==> config.mk <==
export PLATFORM = asap7
export DESIGN_NAME = fir_coeff_update_ctrl
export DESIGN_NICKNAME = d
export VERILOG_FILES = /design/src/rtl/fir_coeff_update_ctrl.sv
export SDC_FILE = /design/constraint.sdc
export NUM_CORES = 1
export LEC_CHECK = 0
export CORE_UTILIZATION = 60
export CORNER = BC
export CTS_CLUSTER_SIZE = 20
export DETAILED_ROUTE_END_ITERATION = 8
export DONT_BUFFER_PORTS = 1
export PLACE_DENSITY = 0.78
export SLEW_MARGIN = 20
export SYNTH_ARGS = -nofsm -noshare
export SYNTH_HDL_FRONTEND = slang
export SYNTH_SLANG_ARGS = --single-unit
==> constraint.sdc <==
# times in ps, capacitances in fF
create_clock -name clk -period 560 [get_ports clk]
set_clock_uncertainty 15 [all_clocks]
set_input_delay 112 -clock clk [delete_from_list [all_inputs] [get_ports clk]]
set_output_delay 112 -clock clk [all_outputs]
set_load 10 [all_outputs]
==> src/rtl/fir_coeff_update_ctrl.sv <==
// Coefficient update sequencer for the 5x5 systolic FIR.
// The host fills a shadow image over valid/ready. A full image is burst to the filter's
// coefficient port on the next vsync leading edge, so kernels only change between frames.
module fir_coeff_update_ctrl #(
  parameter int unsigned NUM_WORDS = 7,
  parameter int unsigned AW        = 3,
  parameter logic        VS_POL    = 1'b1
) (
  input  logic          clk,
  input  logic          rst,
  input  logic          vs_i,
  input  logic          wr_valid_i,
  input  logic [31:0]   wr_data_i,
  output logic          wr_ready_o,
  input  logic          abort_i,
  output logic [31:0]   coeff_data_o,
  output logic [AW-1:0] coeff_addr_o,
  output logic          coeff_we_o,
  output logic          pending_o,
  output logic          busy_o,
  output logic          update_done_o,
  output logic [7:0]    update_cnt_o
);

  typedef enum logic [1:0] {StLoad, StPend, StBurst, StDone} state_e;

  state_e          r_state;
  logic [AW-1:0]   r_wcnt;
  logic [AW-1:0]   r_rcnt;
  logic            r_vs_q;
  logic [31:0]     r_shadow [NUM_WORDS];

  logic            r_wr_ready;
  logic [31:0]     r_coeff_data;
  logic [AW-1:0]   r_coeff_addr;
  logic            r_coeff_we;
  logic            r_pending;
  logic            r_busy;
  logic            r_done;
  logic [7:0]      r_cnt;

  logic            w_vs_n;
  logic            w_vs_edge;
  logic            w_accept;
  logic            w_last_word;
  logic            w_last_read;
  logic [AW-1:0]   w_rnext;

  // Sync normalisation, edge detect and write-acceptance decode.
  always_comb begin
    w_vs_n      = (vs_i == VS_POL);
    w_vs_edge   = w_vs_n & ~r_vs_q;
    // Abort wins over a word offered in the same cycle.
    w_accept    = (r_state == StLoad) & wr_valid_i & r_wr_ready & ~abort_i;
    w_last_word = (r_wcnt == AW'(NUM_WORDS - 1));
    w_last_read = (r_rcnt == AW'(NUM_WORDS - 1));
    w_rnext     = r_rcnt + AW'(1);
  end

  // Shadow image storage; only overwritten, never cleared.
  always_ff @(posedge clk) begin
    if (w_accept) begin
      r_shadow[r_wcnt] <= wr_data_i;
    end
  end

  // Main sequencer with registered outputs.
  always_ff @(posedge clk or negedge rst) begin
    if (!rst) begin
      r_state      <= StLoad;
      r_wcnt       <= '0;
      r_rcnt       <= '0;
      // Treat sync as already active so a frame in progress at release is not an edge.
      r_vs_q       <= 1'b1;
      r_wr_ready   <= 1'b0;
      r_coeff_data <= '0;
      r_coeff_addr <= '0;
      r_coeff_we   <= 1'b0;
      r_pending    <= 1'b0;
      r_busy       <= 1'b0;
      r_done       <= 1'b0;
      r_cnt        <= '0;
    end else begin
      r_vs_q <= w_vs_n;
      r_done <= 1'b0;
      unique case (r_state)
        StLoad: begin
          r_wr_ready <= 1'b1;
          if (abort_i) begin
            r_wcnt <= '0;
          end else if (w_accept) begin
            if (w_last_word) begin
              // Any sync edge this same cycle is lost; commit waits for the next frame.
              r_wcnt     <= '0;
              r_state    <= StPend;
              r_wr_ready <= 1'b0;
              r_pending  <= 1'b1;
            end else begin
              r_wcnt <= r_wcnt + AW'(1);
            end
          end
        end
        StPend: begin
          if (abort_i) begin
            r_state    <= StLoad;
            r_wcnt     <= '0;
            r_pending  <= 1'b0;
            r_wr_ready <= 1'b1;
          end else if (w_vs_edge) begin
            r_state      <= StBurst;
            r_pending    <= 1'b0;
            r_busy       <= 1'b1;
            r_rcnt       <= '0;
            r_coeff_we   <= 1'b1;
            r_coeff_addr <= '0;
            r_coeff_data <= r_shadow[0];
          end
        end
        StBurst: begin
          // Atomic: abort and sync edges are not looked at here.
          if (w_last_read) begin
            r_state    <= StDone;
            r_busy     <= 1'b0;
            r_coeff_we <= 1'b0;
            r_done     <= 1'b1;
            r_cnt      <= r_cnt + 8'd1;
          end else begin
            r_rcnt       <= w_rnext;
            r_coeff_addr <= w_rnext;
            r_coeff_data <= r_shadow[w_rnext];
          end
        end
        StDone: begin
          r_state    <= StLoad;
          r_wr_ready <= 1'b1;
        end
        default: begin
          r_state <= StLoad;
        end
      endcase
    end
  end

  assign wr_ready_o    = r_wr_ready;
  assign coeff_data_o  = r_coeff_data;
  assign coeff_addr_o  = r_coeff_addr;
  assign coeff_we_o    = r_coeff_we;
  assign pending_o     = r_pending;
  assign busy_o        = r_busy;
  assign update_done_o = r_done;
  assign update_cnt_o  = r_cnt;

endmodule
=== After elaboration in Yosys (flattened, before gate mapping) ===
Memories as Yosys holds them, arrays and structs flattened.
Cells that the tools add are included.
W data, S select, Z words.

* Bits in registers: 53
* Memory bits (writable): 224
* Input port bits: 37
* Output and inout bits: 48
* Memories: 1

* $add $sub $neg: 3
* Equality and inequality tests: 15
* Muxes and demuxes: 39
* Bitwise logic cells: 6
* Reductions and logical operators: 11

{| class="wikitable"
|+ Memory list
! name !! depth !! bits a word !! read ports !! clocked after Yosys merged registers in !! wr ports !! line !! source
|-
| r_shadow || 7 || 32 || 2 || 0 || 1 || 31 || <nowiki>logic [31:0] r_shadow [NUM_WORDS];</nowiki>
|}

{| class="wikitable"
|+ Operator list
! cell !! number
|-
| $mux W32 || 3
|-
| $pmux W32 S2 || 1
|-
| $mux W3 || 7
|-
| $mux W1 || 16
|-
| $ne A2 B2 Y1 const B || 8
|-
| $mux W2 || 6
|-
| $pmux W3 S2 || 2
|-
| $reduce_and A5 Y1 || 2
|-
| $add A8 B1 Y8 const B || 1
|-
| $pmux W2 S4 || 1
|-
| $reduce_and A4 Y1 || 2
|-
| $add A3 B1 Y3 const B || 2
|-
| $eq A3 B3 Y1 const B || 2
|-
| $ne A3 B3 Y1 const B || 2
|-
| $and A1 B1 Y1 || 4
|-
| $eq A2 B2 Y1 const B || 2
|-
| $pmux W1 S2 || 2
|-
| $reduce_and A2 Y1 || 2
|-
| $reduce_bool A2 Y1 || 2
|-
| $pmux W1 S3 || 1
|-
| $reduce_and A3 Y1 || 1
|-
| $reduce_bool A3 Y1 || 1
|-
| $eq A2 B1 Y1 const B || 1
|-
| $logic_not A2 Y1 || 1
|-
| $not A1 Y1 || 2
|}

=== Logic depth before layout (Yosys ltp) ===
Gate-level depths: netlist (run 1).

* Depth in word-level cells: 7
* Depth in mapped cells: 9

=== Least setup slack after synthesis (run 1) ===
OpenSTA, ideal clock, no wires.

* Path kind: input-to-reg
* Start point: in abort_i
* End point: reg r_pending (netlist: pending_o)
* Library setup time: 14.8 ps
* Data arrival time: 251.0 ps
* Required time: 530.2 ps
* Path slack: 279.3 ps
* Cell stages on the path: 6
* Cells stage by stage: INVx1 -> AND5x1 -> AND4x1 -> BUFx3 -> BUFx3 -> OA21x2

* Cells in the longest elaborated chain, start to end: 4

{| class="wikitable"
|+ RTL lines
! item !! line !! source
|-
| start: declaration || 15 || <nowiki>input logic abort_i,</nowiki>
|-
| $not A1 Y1 || 54 || <nowiki>w_accept = (r_state == StLoad) & wr_valid_i & r_wr_ready & ~abort_i;</nowiki>
|-
| $and A1 B1 Y1 || 54 ||
|-
| $ne A2 B2 Y1 (no source line) || -- ||
|-
| $reduce_and A5 Y1 (no source line) || -- ||
|-
| end signal: assignment || 79 || <nowiki>r_pending <= 1'b0;</nowiki>
|-
| end signal: assignment || 97 || <nowiki>r_pending <= 1'b1;</nowiki>
|-
| end signal: assignment || 107 || <nowiki>r_pending <= 1'b0;</nowiki>
|-
| end: declaration || 37 || <nowiki>logic r_pending;</nowiki>
|}

Several ways; a longest one is shown, not always the timed one.
A chain may end at the register's enable or synchronous reset.

=== Worst setup path in the final report (run 1) ===
* Start point: reg r_state[1]
* End point: reg r_coeff_data[16] (netlist: coeff_data_o[16])

* Cells in the longest elaborated chain, start to end: 3

{| class="wikitable"
|+ RTL lines
! item !! line !! source
|-
| start: declaration || 27 || <nowiki>state_e r_state;</nowiki>
|-
| start signal: assignment || 70 || <nowiki>r_state <= StLoad;</nowiki>
|-
| start signal: assignment || 95 || <nowiki>r_state <= StPend;</nowiki>
|-
| start signal: assignment || 105 || <nowiki>r_state <= StLoad;</nowiki>
|-
| $eq A2 B2 Y1 or $eq A2 B1 Y1 (tied branches) || 86 || <nowiki>unique case (r_state)</nowiki>
|-
| $ne A2 B2 Y1 (no source line) or $reduce_bool A2 Y1 (tied branches) || -- ||
|-
| $reduce_and A4 Y1 (no source line) || -- ||
|-
| end signal: assignment || 116 || <nowiki>r_coeff_data <= r_shadow[0];</nowiki>
|-
| end signal: assignment || 130 || <nowiki>r_coeff_data <= r_shadow[w_rnext];</nowiki>
|-
| end: declaration || 34 || <nowiki>logic [31:0] r_coeff_data;</nowiki>
|}

Several ways; a longest one is shown, not always the timed one.

==> results of run 1 <==
-- cell families (layout without fill, tap and decap cells) --
logic type                after synthesis  count (layout)
AOI/OAI and AO/OA                     498             498
other                                   1              53
buffers and inverters                 231             187
and+or+nand+nor                       420             420
DFF                                   277             277
xor gates and xnor gates                7               7
-- cell usage after synthesis (5+ instances only) --
cell type	count
NOR2x1_ASAP7_75t_R	163
AND2x2_ASAP7_75t_R	5
BUFx4f_ASAP7_75t_R	13
BUFx6f_ASAP7_75t_R	6
OA21x2_ASAP7_75t_R	101
INVx1_ASAP7_75t_R	117
OR3x1_ASAP7_75t_R	7
XNOR2x2_ASAP7_75t_R	6
NAND2x1_ASAP7_75t_R	164
OAI21x1_ASAP7_75t_R	70
OR2x2_ASAP7_75t_R	66
AO222x2_ASAP7_75t_R	32
AO21x1_ASAP7_75t_R	228
DFFHQNx1_ASAP7_75t_R	224
AND4x1_ASAP7_75t_R	5
BUFx3_ASAP7_75t_R	23
DFFASRHQNx1_ASAP7_75t_R	53
BUFx2_ASAP7_75t_R	70
OA211x2_ASAP7_75t_R	66
-- worst paths after layout --
kind | endpoint | slack (ps) | cells past startpoint
max | coeff_data_o[16] | 173 | 6
min | coeff_data_o[29] | 3 | 0
max reg2reg | coeff_data_o[16] | 173 | 6
min reg2reg | busy_o | 24 | 1
max in group asynchronous | coeff_data_o[16] | 492 | 0
min in group clk | r_vs_q | 5 | 0
-- registers in the layout (all words and copies together), names as in the netlist --
register       count
busy_o             1
coeff_addr_o       3
coeff_data_o      32
pending_o          1
r_shadow         224
r_state            2
r_vs_q             1
r_wcnt             3
update_cnt_o       8
update_done_o      1
wr_ready_o         1
-- worst max-delay path, cell delays in order, from the launching register on --
cell and delay, ps:
DFFASRHQNx1_ASAP7_75t_R 48, INVx1_ASAP7_75t_R 21, NAND2x1_ASAP7_75t_R 58, BUFx3_ASAP7_75t_R 41
NOR2x1_ASAP7_75t_R 87, AO222x2_ASAP7_75t_R 63, OA21x2_ASAP7_75t_R 18
-- cell type report --
type,instances,area (um^2)
clock inverter,1,0.0729
tie,53,2.32
inverter,119,5.28
sequential,277,85.4
timing repair buffer,12,1.56
clock buffer,55,7.35
tap,130,3.79
fill,1597,116
multi-input combinational,925,90.1
-- stage by stage --
step / area, um^2 / power (uW) / setup slack [ps] / cells
floorplan: 192 / 3090 / 279 / 1486
global placement: 188 / 3180 / 193 / 1513
detailed placement: 188 / 3190 / 192 / 1513
CTS: 195 / 3750 / 187 / 1569
global route: 196 / 3870 / 168 / 1572
finish: 196 / 3750 / 173 / 1572
-- report_power, final --
part           switching, uW  internal, uW
Sequential               222          1240
Clock                    262           314
Combinational            868           850
-- timing repair --
action / 4_1_cts / 5_1_grt
endpoints found under the hold margin: 0 / 8
hold buffers: 0 / 1
resized for setup: 0 / 0
-- layer usage --
layer | routed length (um) | part of all wire | up-vias | track usage
M4 | 314 | 0.092 | 103 | 0.0217
M7 | 0 | 0 | - | 0
M3 | 1670 | 0.49 | 602 | 0.218
M6 | 0 | 0 | 0 | 0
M5 | 86 | 0.025 | 0 | 0.0185
M1 | - | - | 4704 | -
M2 | 1340 | 0.39 | 6617 | 0.248
-- cells in the final DEF, fill, tap and decap left out, types with 3 or more instances in the layout --
master | synthesis | final
BUFx3_ASAP7_75t_R | 23 | 9
AND4x2_ASAP7_75t_R | 0 | 5
BUFx8_ASAP7_75t_R | 0 | 28
BUFx4_ASAP7_75t_R | 0 | 4
OR2x2_ASAP7_75t_R | 66 | 66
OR3x1_ASAP7_75t_R | 7 | 5
XNOR2x2_ASAP7_75t_R | 6 | 6
NOR2x1_ASAP7_75t_R | 163 | 163
OAI21x1_ASAP7_75t_R | 70 | 70
TIEHIx1_ASAP7_75t_R | 1 | 53
OR5x1_ASAP7_75t_R | 3 | 3
BUFx2_ASAP7_75t_R | 70 | 15
OA21x2_ASAP7_75t_R | 101 | 101
BUFx4f_ASAP7_75t_R | 13 | 7
OA211x2_ASAP7_75t_R | 66 | 66
INVx1_ASAP7_75t_R | 117 | 115
AO21x1_ASAP7_75t_R | 228 | 227
AND2x2_ASAP7_75t_R | 5 | 5
DFFHQNx1_ASAP7_75t_R | 224 | 224
AO222x2_ASAP7_75t_R | 32 | 32
INVx2_ASAP7_75t_R | 2 | 3
DFFASRHQNx1_ASAP7_75t_R | 53 | 53
AND3x1_ASAP7_75t_R | 3 | 3
NAND2x1_ASAP7_75t_R | 164 | 164
OR4x1_ASAP7_75t_R | 3 | 3
==> impl_summary.txt, run 1 <==
----------------------------------------------------
[Status]
  Run status ... finished, final reports clean

[GRT]
  Largest net degree at the start of global routing ... ~130
  Via count of the first global-routing pass ... 10,800
  Wire length of the first global-routing pass ... 5410 um
  Global router's overall resource usage ... 0.104
  Remaining Overflow, GRT ... 0

[Worst setup path]
  CP Class ... reg -> reg
  Data required time of the critical path ... 612 ps
  Max FO, Critical Path ... 33
  Data arrival time of the worst path ... 439 ps
  Startpoint of the worst-slack reg-to-reg timing path ... r_state[1]
  Start point of the critical path ... r_state[1]
  Endpoint class of the critical path ... register
  CP Launch Type ... register

[STA]
  Hold Fails Final Rpt ... 0
  Unrepaired setup endpoints after global routing ... false
  Total of endpoints with negative setup slack in the final report ... 0
  Final worst-path cycle share ... 0.691
  Hold Worst Slack ... 2.61 ps
  Slew of the pin with the lowest slew margin ... 253 ps
  Final max-slew violation count ... 0
  Post-route setup TNS ... 0 ps
  Min Clock Period, post-route ... 387 ps
  Max Clk Rate ... between 2000 and 3000 MHz
  Rel. slew slack ... 0.209

[Yosys]
  Netlist cell types ... 27
  Async set or reset register ratio after synthesis ... 0.191
  Area share of and/or/nand/nor cells after synthesis ... 0.194
  Cell type contributing the most total cell area after synthesis ... DFFHQNx1_ASAP7_75t_R
  Adder-cell share of the synthesized area ... 0
  Proportion of netlist area held by the largest area contributor ... 0.344
  Warning count from the yosys run ... 1
  Gate count of the mapped netlist ... 1,434
  Most used flip-flop cell after synthesis ... DFFHQNx1_ASAP7_75t_R
  Area share of xor/xnor cells in the synthesized design ... 0.00598
  Number of register bits inferred by synthesis ... approximately 280
  Cell area after technology mapping ... 190 um^2
  Top area cells in the synthesized netlist ... DFFHQNx1_ASAP7_75t_R 34%, DFFASRHQNx1_ASAP7_75t_R 11%, AO21x1_ASAP7_75t_R 10%, NAND2x1_ASAP7_75t_R 7.5%, NOR2x1_ASAP7_75t_R 7.5%
  Fraction of the yosys area taken by sequential cells ... 0.449
  Largest family of logic cells by synthesized area ... compound AO/OA/AOI/OAI gates
  Mean area per synthesized cell ... 0.133 um^2
  Area fraction in compound gates after synthesis ... 0.273

[Detailed routing]
  First-iteration detailed-routing DRC count ... 291
  Drt via density ... roughly 7.7
  Post-route ant nets ... 0
  Avg WL per Cell ... between 2 and 2.5 um
  Initial DRT Pass Iterations ... 4
  Post-route DRC ... 0
  Aggregate routed wire length ... between 3000 and 4000 um
  Vias after detailed routing ... 12,000

[Finish]
  Post-route core utilization ... 0.628
  Layout cell share with drive strength beyond 1 ... 0.247
  Area growth syn-to-layout ... 3.00%
  Total number of nets in the final design ... roughly 1,500
  Antenna diodes ... 0

[CTS]
  Post-CTS Setup Repair Bufs ... 0
  CTS tree ... done
  Number of clock buffers inserted by TritonCTS ... 31
  Number of H-tree levels ... 1
  Clock sink count ... 277
  CTS max path bufs ... 3
  CTS clock-pin slew for the worst setup and hold paths ... 13 ps
  Cell at the root of the clock tree ... BUFx4_ASAP7_75t_R
  Later-pin clock latency in the skew report ... 79 ps

[Power]
  Worst supply voltage drop on vdd ... 0.00486 V
  Leakage power summed over all cells ... 0.115 uW
  Power density relative to cell area ... 19,200 nW/um^2

[Die]
  Die Wd ... 19.8 um
  DIE HEIGHT ... 19.8 um
  Number of rows created at floorplan ... 65
  Core area ... approximately 310 um^2
  Ports placed on the boundary ... 85
  Initial Utilization ... 0.610
  Die Footprint ... between 300 and 400 um^2

[Place]
  Placed wire-length estimate ... 1920 um
  Gpl congestion ... 0.529
  Count of buffers inserted at the top-level ports ... 0

[Run]
  Number of max-cap violations ... 0

[Worst hold path]
  Min-Delay Path Class ... in -> async

----------------------------------------------------
No activity file was read; power rests on OpenSTA's default activity.
==> run 2, diff against run 1 <==
--- a/config.mk
+++ b/config.mk
@@ -5,7 +5,7 @@
 export SDC_FILE = /design/constraint.sdc
 export NUM_CORES = 1
 export LEC_CHECK = 0
-export CORE_UTILIZATION = 60
+export CORE_UTILIZATION = 57
 export CORNER = BC
 export CTS_CLUSTER_SIZE = 20
 export DETAILED_ROUTE_END_ITERATION = 8
==> constraint.sdc (replaced) <==
# times in ps, capacitances in fF
create_clock -name clk -period 350 [get_ports clk]
set_clock_uncertainty 15 [all_clocks]
set_input_delay 70 -clock clk [delete_from_list [all_inputs] [get_ports clk]]
set_output_delay 70 -clock clk [all_outputs]
set_load 10 [all_outputs]
==> run 2 against run 1 <==
Net effect:
- non-clock buffer count up 121
- worst setup slack got worse by 150 ps
- combinational power increased by 65%
- clock power up 59%
- register-to-register slack worse by 130 ps
- critical endpoint is now coeff_addr_o[1]
- largest cell class unchanged
==> impl_summary.txt, run 2 (synthesis results as in run 1) <==
----------------------------------------------------
[STA]
  Final max-slew violation count ... 0 (unchanged)
  Final worst-path cycle share ... 0.924
  Rel. slew slack ... 0.353 (was 0.209)
  Post-route setup TNS ... 0 ps (unchanged)
  Unrepaired setup endpoints after global routing ... false (unchanged)
  Hold Worst Slack ... 5.34 ps (was 2.61 ps)
  Min Clock Period, post-route ... between 300 and 400 ps
  Max Clk Rate ... 3090 MHz
  Hold Fails Final Rpt ... 0 (unchanged)
  Slew of the pin with the lowest slew margin ... 207 ps (was 253 ps)
  Total of endpoints with negative setup slack in the final report ... 0 (unchanged)

[Power]
  Worst supply voltage drop on vdd ... 0.00811 V (was 0.00486 V)
  Leakage power summed over all cells ... 0.124 uW (was 0.115 uW)
  Power density relative to cell area ... 29,600 nW/um^2 (was 19,200 nW/um^2)

[CTS]
  Number of clock buffers inserted by TritonCTS ... 31 (unchanged)
  Number of H-tree levels ... 1 (unchanged)
  Cell at the root of the clock tree ... BUFx4_ASAP7_75t_R (unchanged)
  CTS clock-pin slew for the worst setup and hold paths ... 13 ps (about the same)
  CTS tree ... done (unchanged)
  Post-CTS Hold Fix Bufs ... 87 (was 0)
  Post-CTS Setup Repair Bufs ... 0 (unchanged)
  Count of cells resized by post-cts repair ... 0 (unchanged)
  Later-pin clock latency in the skew report ... 76 ps (was 79 ps)
  Clock sink count ... 277 (unchanged)
  CTS max path bufs ... 3 (unchanged)

[Die]
  Core area ... 329 um^2 (was 312 um^2)
  Number of rows created at floorplan ... 67 (was 65)
  Die Footprint ... 411 um^2 (was 392 um^2)
  Initial Utilization ... 0.578 (was 0.610)
  Ports placed on the boundary ... 85 (unchanged)
  DIE HEIGHT ... 20.3 um (was 19.8 um)
  Die Wd ... 20.3 um (was 19.8 um)

[Place]
  Gpl congestion ... 0.545 (was 0.529)
  Instance area at placement ... 191 um^2 (was 188 um^2)
  Placed wire-length estimate ... 2130 um (was 1920 um)
  Count of buffers inserted at the top-level ports ... 0 (unchanged)

[Finish]
  Commonest cells after routing, fill and taps aside ... 227 x AO21x1_ASAP7_75t_R, 224 x DFFHQNx1_ASAP7_75t_R, 164 x NAND2x1_ASAP7_75t_R, 163 x NOR2x1_ASAP7_75t_R, 117 x BUFx2_ASAP7_75t_R (was 227 x AO21x1_ASAP7_75t_R, 224 x DFFHQNx1_ASAP7_75t_R, 164 x NAND2x1_ASAP7_75t_R, 163 x NOR2x1_ASAP7_75t_R, 115 x INVx1_ASAP7_75t_R)
  Area growth syn-to-layout ... 8.14% (was 3.00%)
  Most common library cell in the layout ignoring fill and taps ... AO21x1_ASAP7_75t_R (unchanged)
  Flip-flop and latch area ... 85.4 um^2 (unchanged)
  Antenna diodes ... 0 (unchanged)
  Register containing the most flip-flops in the final layout ... r_shadow (unchanged)
  Area occupied by multi-input gates ... 90.1 um^2 (unchanged)
  Layout cell share with drive strength beyond 1 ... 0.305 (was 0.247)
  Max FFs per register ... 224 (unchanged)
  Final design instance area without fill ... 206 um^2 (was 196 um^2)
  # fillers ... 1,682 (was 1,597)
  Total number of nets in the final design ... 1,577 (was 1,456)

[Detailed routing]
  Post-route DRC ... 0 (unchanged)
  M3 wire len ... 1710 um (was 1670 um)
  First-iteration detailed-routing DRC count ... 362 (was 291)
  Drt via density ... 7.42 (was 7.65)
  M2 routed wirelength after detailed routing ... 1420 um (was 1340 um)
  Initial DRT Pass Iterations ... 4 (unchanged)
  Avg WL per Cell ... 2.09 um (was 2.17 um)
  Wire length on M4 ... 349 um (was 314 um)
  Vias after detailed routing ... 12,600 (was 12,000)
  Post-route ant nets ... 0 (unchanged)
  Aggregate routed wire length ... 3550 um (was 3410 um)

[Worst setup path]
  Maximum single-stage delay on the critical path ... 62 ps (was 87 ps)
  Max FO, Critical Path ... 24 (was 33)
  Crit-path cells ... INVx3 -> BUFx6f (was INVx1 -> NAND2x1 -> BUFx3 -> NOR2x1 -> AO222x2 -> OA21x2)
  Number of buffers and inverters on the critical path ... 2 (unchanged)
  Endpoint of the worst register-to-register path ... coeff_data_o[10] (was coeff_data_o[16])
  Data required time of the critical path ... 265 ps (was 612 ps)
  Startpoint of the worst-slack reg-to-reg timing path ... coeff_addr_o[1] (was r_state[1])
  Logic depth of the worst register-to-register path ... 5 (was 6)
  Family with the most delay on the worst path ... buffers and inverters (was simple AND/OR/NAND/NOR gates)
  Endpoint class of the critical path ... primary output (was register)
  CP Class ... reg -> out (was reg -> reg)
  Data arrival time of the worst path ... 238 ps (was 439 ps)
  R2R setup slack ... 48 ps (was 173 ps)
  Slowest-stage cell, CP ... DFFASRHQNx1_ASAP7_75t_R (was NOR2x1_ASAP7_75t_R)
  CP Launch Type ... register (unchanged)

[Worst hold path]
  Min-Delay Path Class ... in -> reg (was in -> async)
  Worst hold path depth ... 4
  Hold Path Origin ... abort_i
  Endpoint of the worst hold path ... r_wcnt[2]

[GRT]
  Remaining Overflow, GRT ... 0 (unchanged)
  Global router's overall resource usage ... 0.103 (was 0.104)
  Wire length of the first global-routing pass ... 5670 um (was 5410 um)
  Via count of the first global-routing pass ... 11,400 (was 10,800)
  Largest net degree at the start of global routing ... 126 (was 129)

[Status]
  Run status ... finished, final reports clean (unchanged)

[Run]
  Number of max-cap violations ... 0 (unchanged)

----------------------------------------------------
==> run 2: cell count changes in the layout (fill, tap and decap cells not counted) <==
cell                 before  now
BUFx4f_ASAP7_75t_R        7    6
BUFx4_ASAP7_75t_R         4    3
INVx1_ASAP7_75t_R       115  116
BUFx16f_ASAP7_75t_R       2    0
BUFx2_ASAP7_75t_R        15  117
BUFx6f_ASAP7_75t_R        1   19
BUFx3_ASAP7_75t_R         9   16
INVx3_ASAP7_75t_R         2    1
BUFx5_ASAP7_75t_R         1    0
==> run 2: tightest hold or removal path, stage by stage <==
cell and delay, ps:
INVx1_ASAP7_75t_R 7, OA21x2_ASAP7_75t_R 15, AOI21x1_ASAP7_75t_R 9, OAI21x1_ASAP7_75t_R 7
==> run 2: metrics by stage <==
stage / total power (uW) / setup WS, ps / utilization / cells
3_3_place_gp: 5090 / 82.6 / 0.580 / 1542
4_1_cts: 6080 / 29.6 / 0.622 / 1686
5_1_grt: 6280 / 16.2 / 0.625 / 1698
3_5_place_dp: 5120 / 81.4 / 0.580 / 1542
6_report: 6090 / 26.5 / 0.625 / 1698
2_1_floorplan: 4940 / 102 / - / 1486
==> run 2: final cells by class <==
class                           count  area share
Inverter                          119      0.0257
Multi-Input combinational cell    925       0.438
Timing Repair Buffer              133      0.0550
Clock inverter                      1    0.000213
Sequential cell                   277       0.415
Tie cell                           53      0.0113
Tap cell                          134      0.0190
Clock buffer                       56      0.0355
==> run 2: worst max path at each step <==
stage	from	end	slack [ps]	cells after the start
after global routing	coeff_addr_o[1]	coeff_addr_o[1]	16	2
final	coeff_addr_o[1]	coeff_addr_o[1]	27	2
after CTS	coeff_addr_o[1]	coeff_addr_o[1]	30	2
after global placement	coeff_addr_o[2]	coeff_data_o[15]	83	5
after detailed placement	abort_i	r_shadow[0][18]	81	6
after floorplan	wr_ready_o	pending_o	102	6
==> run 2: where the power goes <==
group          switching, uW  internal [uW]  total [uW]  leakage, uW
Clock                    418            494         913      0.00588
Combinational           1420           1410        2830       0.0804
Sequential               369           1980        2350       0.0374
Total                   2210           3880        6090        0.124
==> run 2: routing by layer <==
layer  track usage  up-vias  part of all wire
M7               0        -                 0
M6               0        0                 0
M5          0.0186        0             0.021
M4          0.0217       89             0.098
M3           0.209      669              0.48
M2           0.254     6889              0.40
M1               -     4947                 -
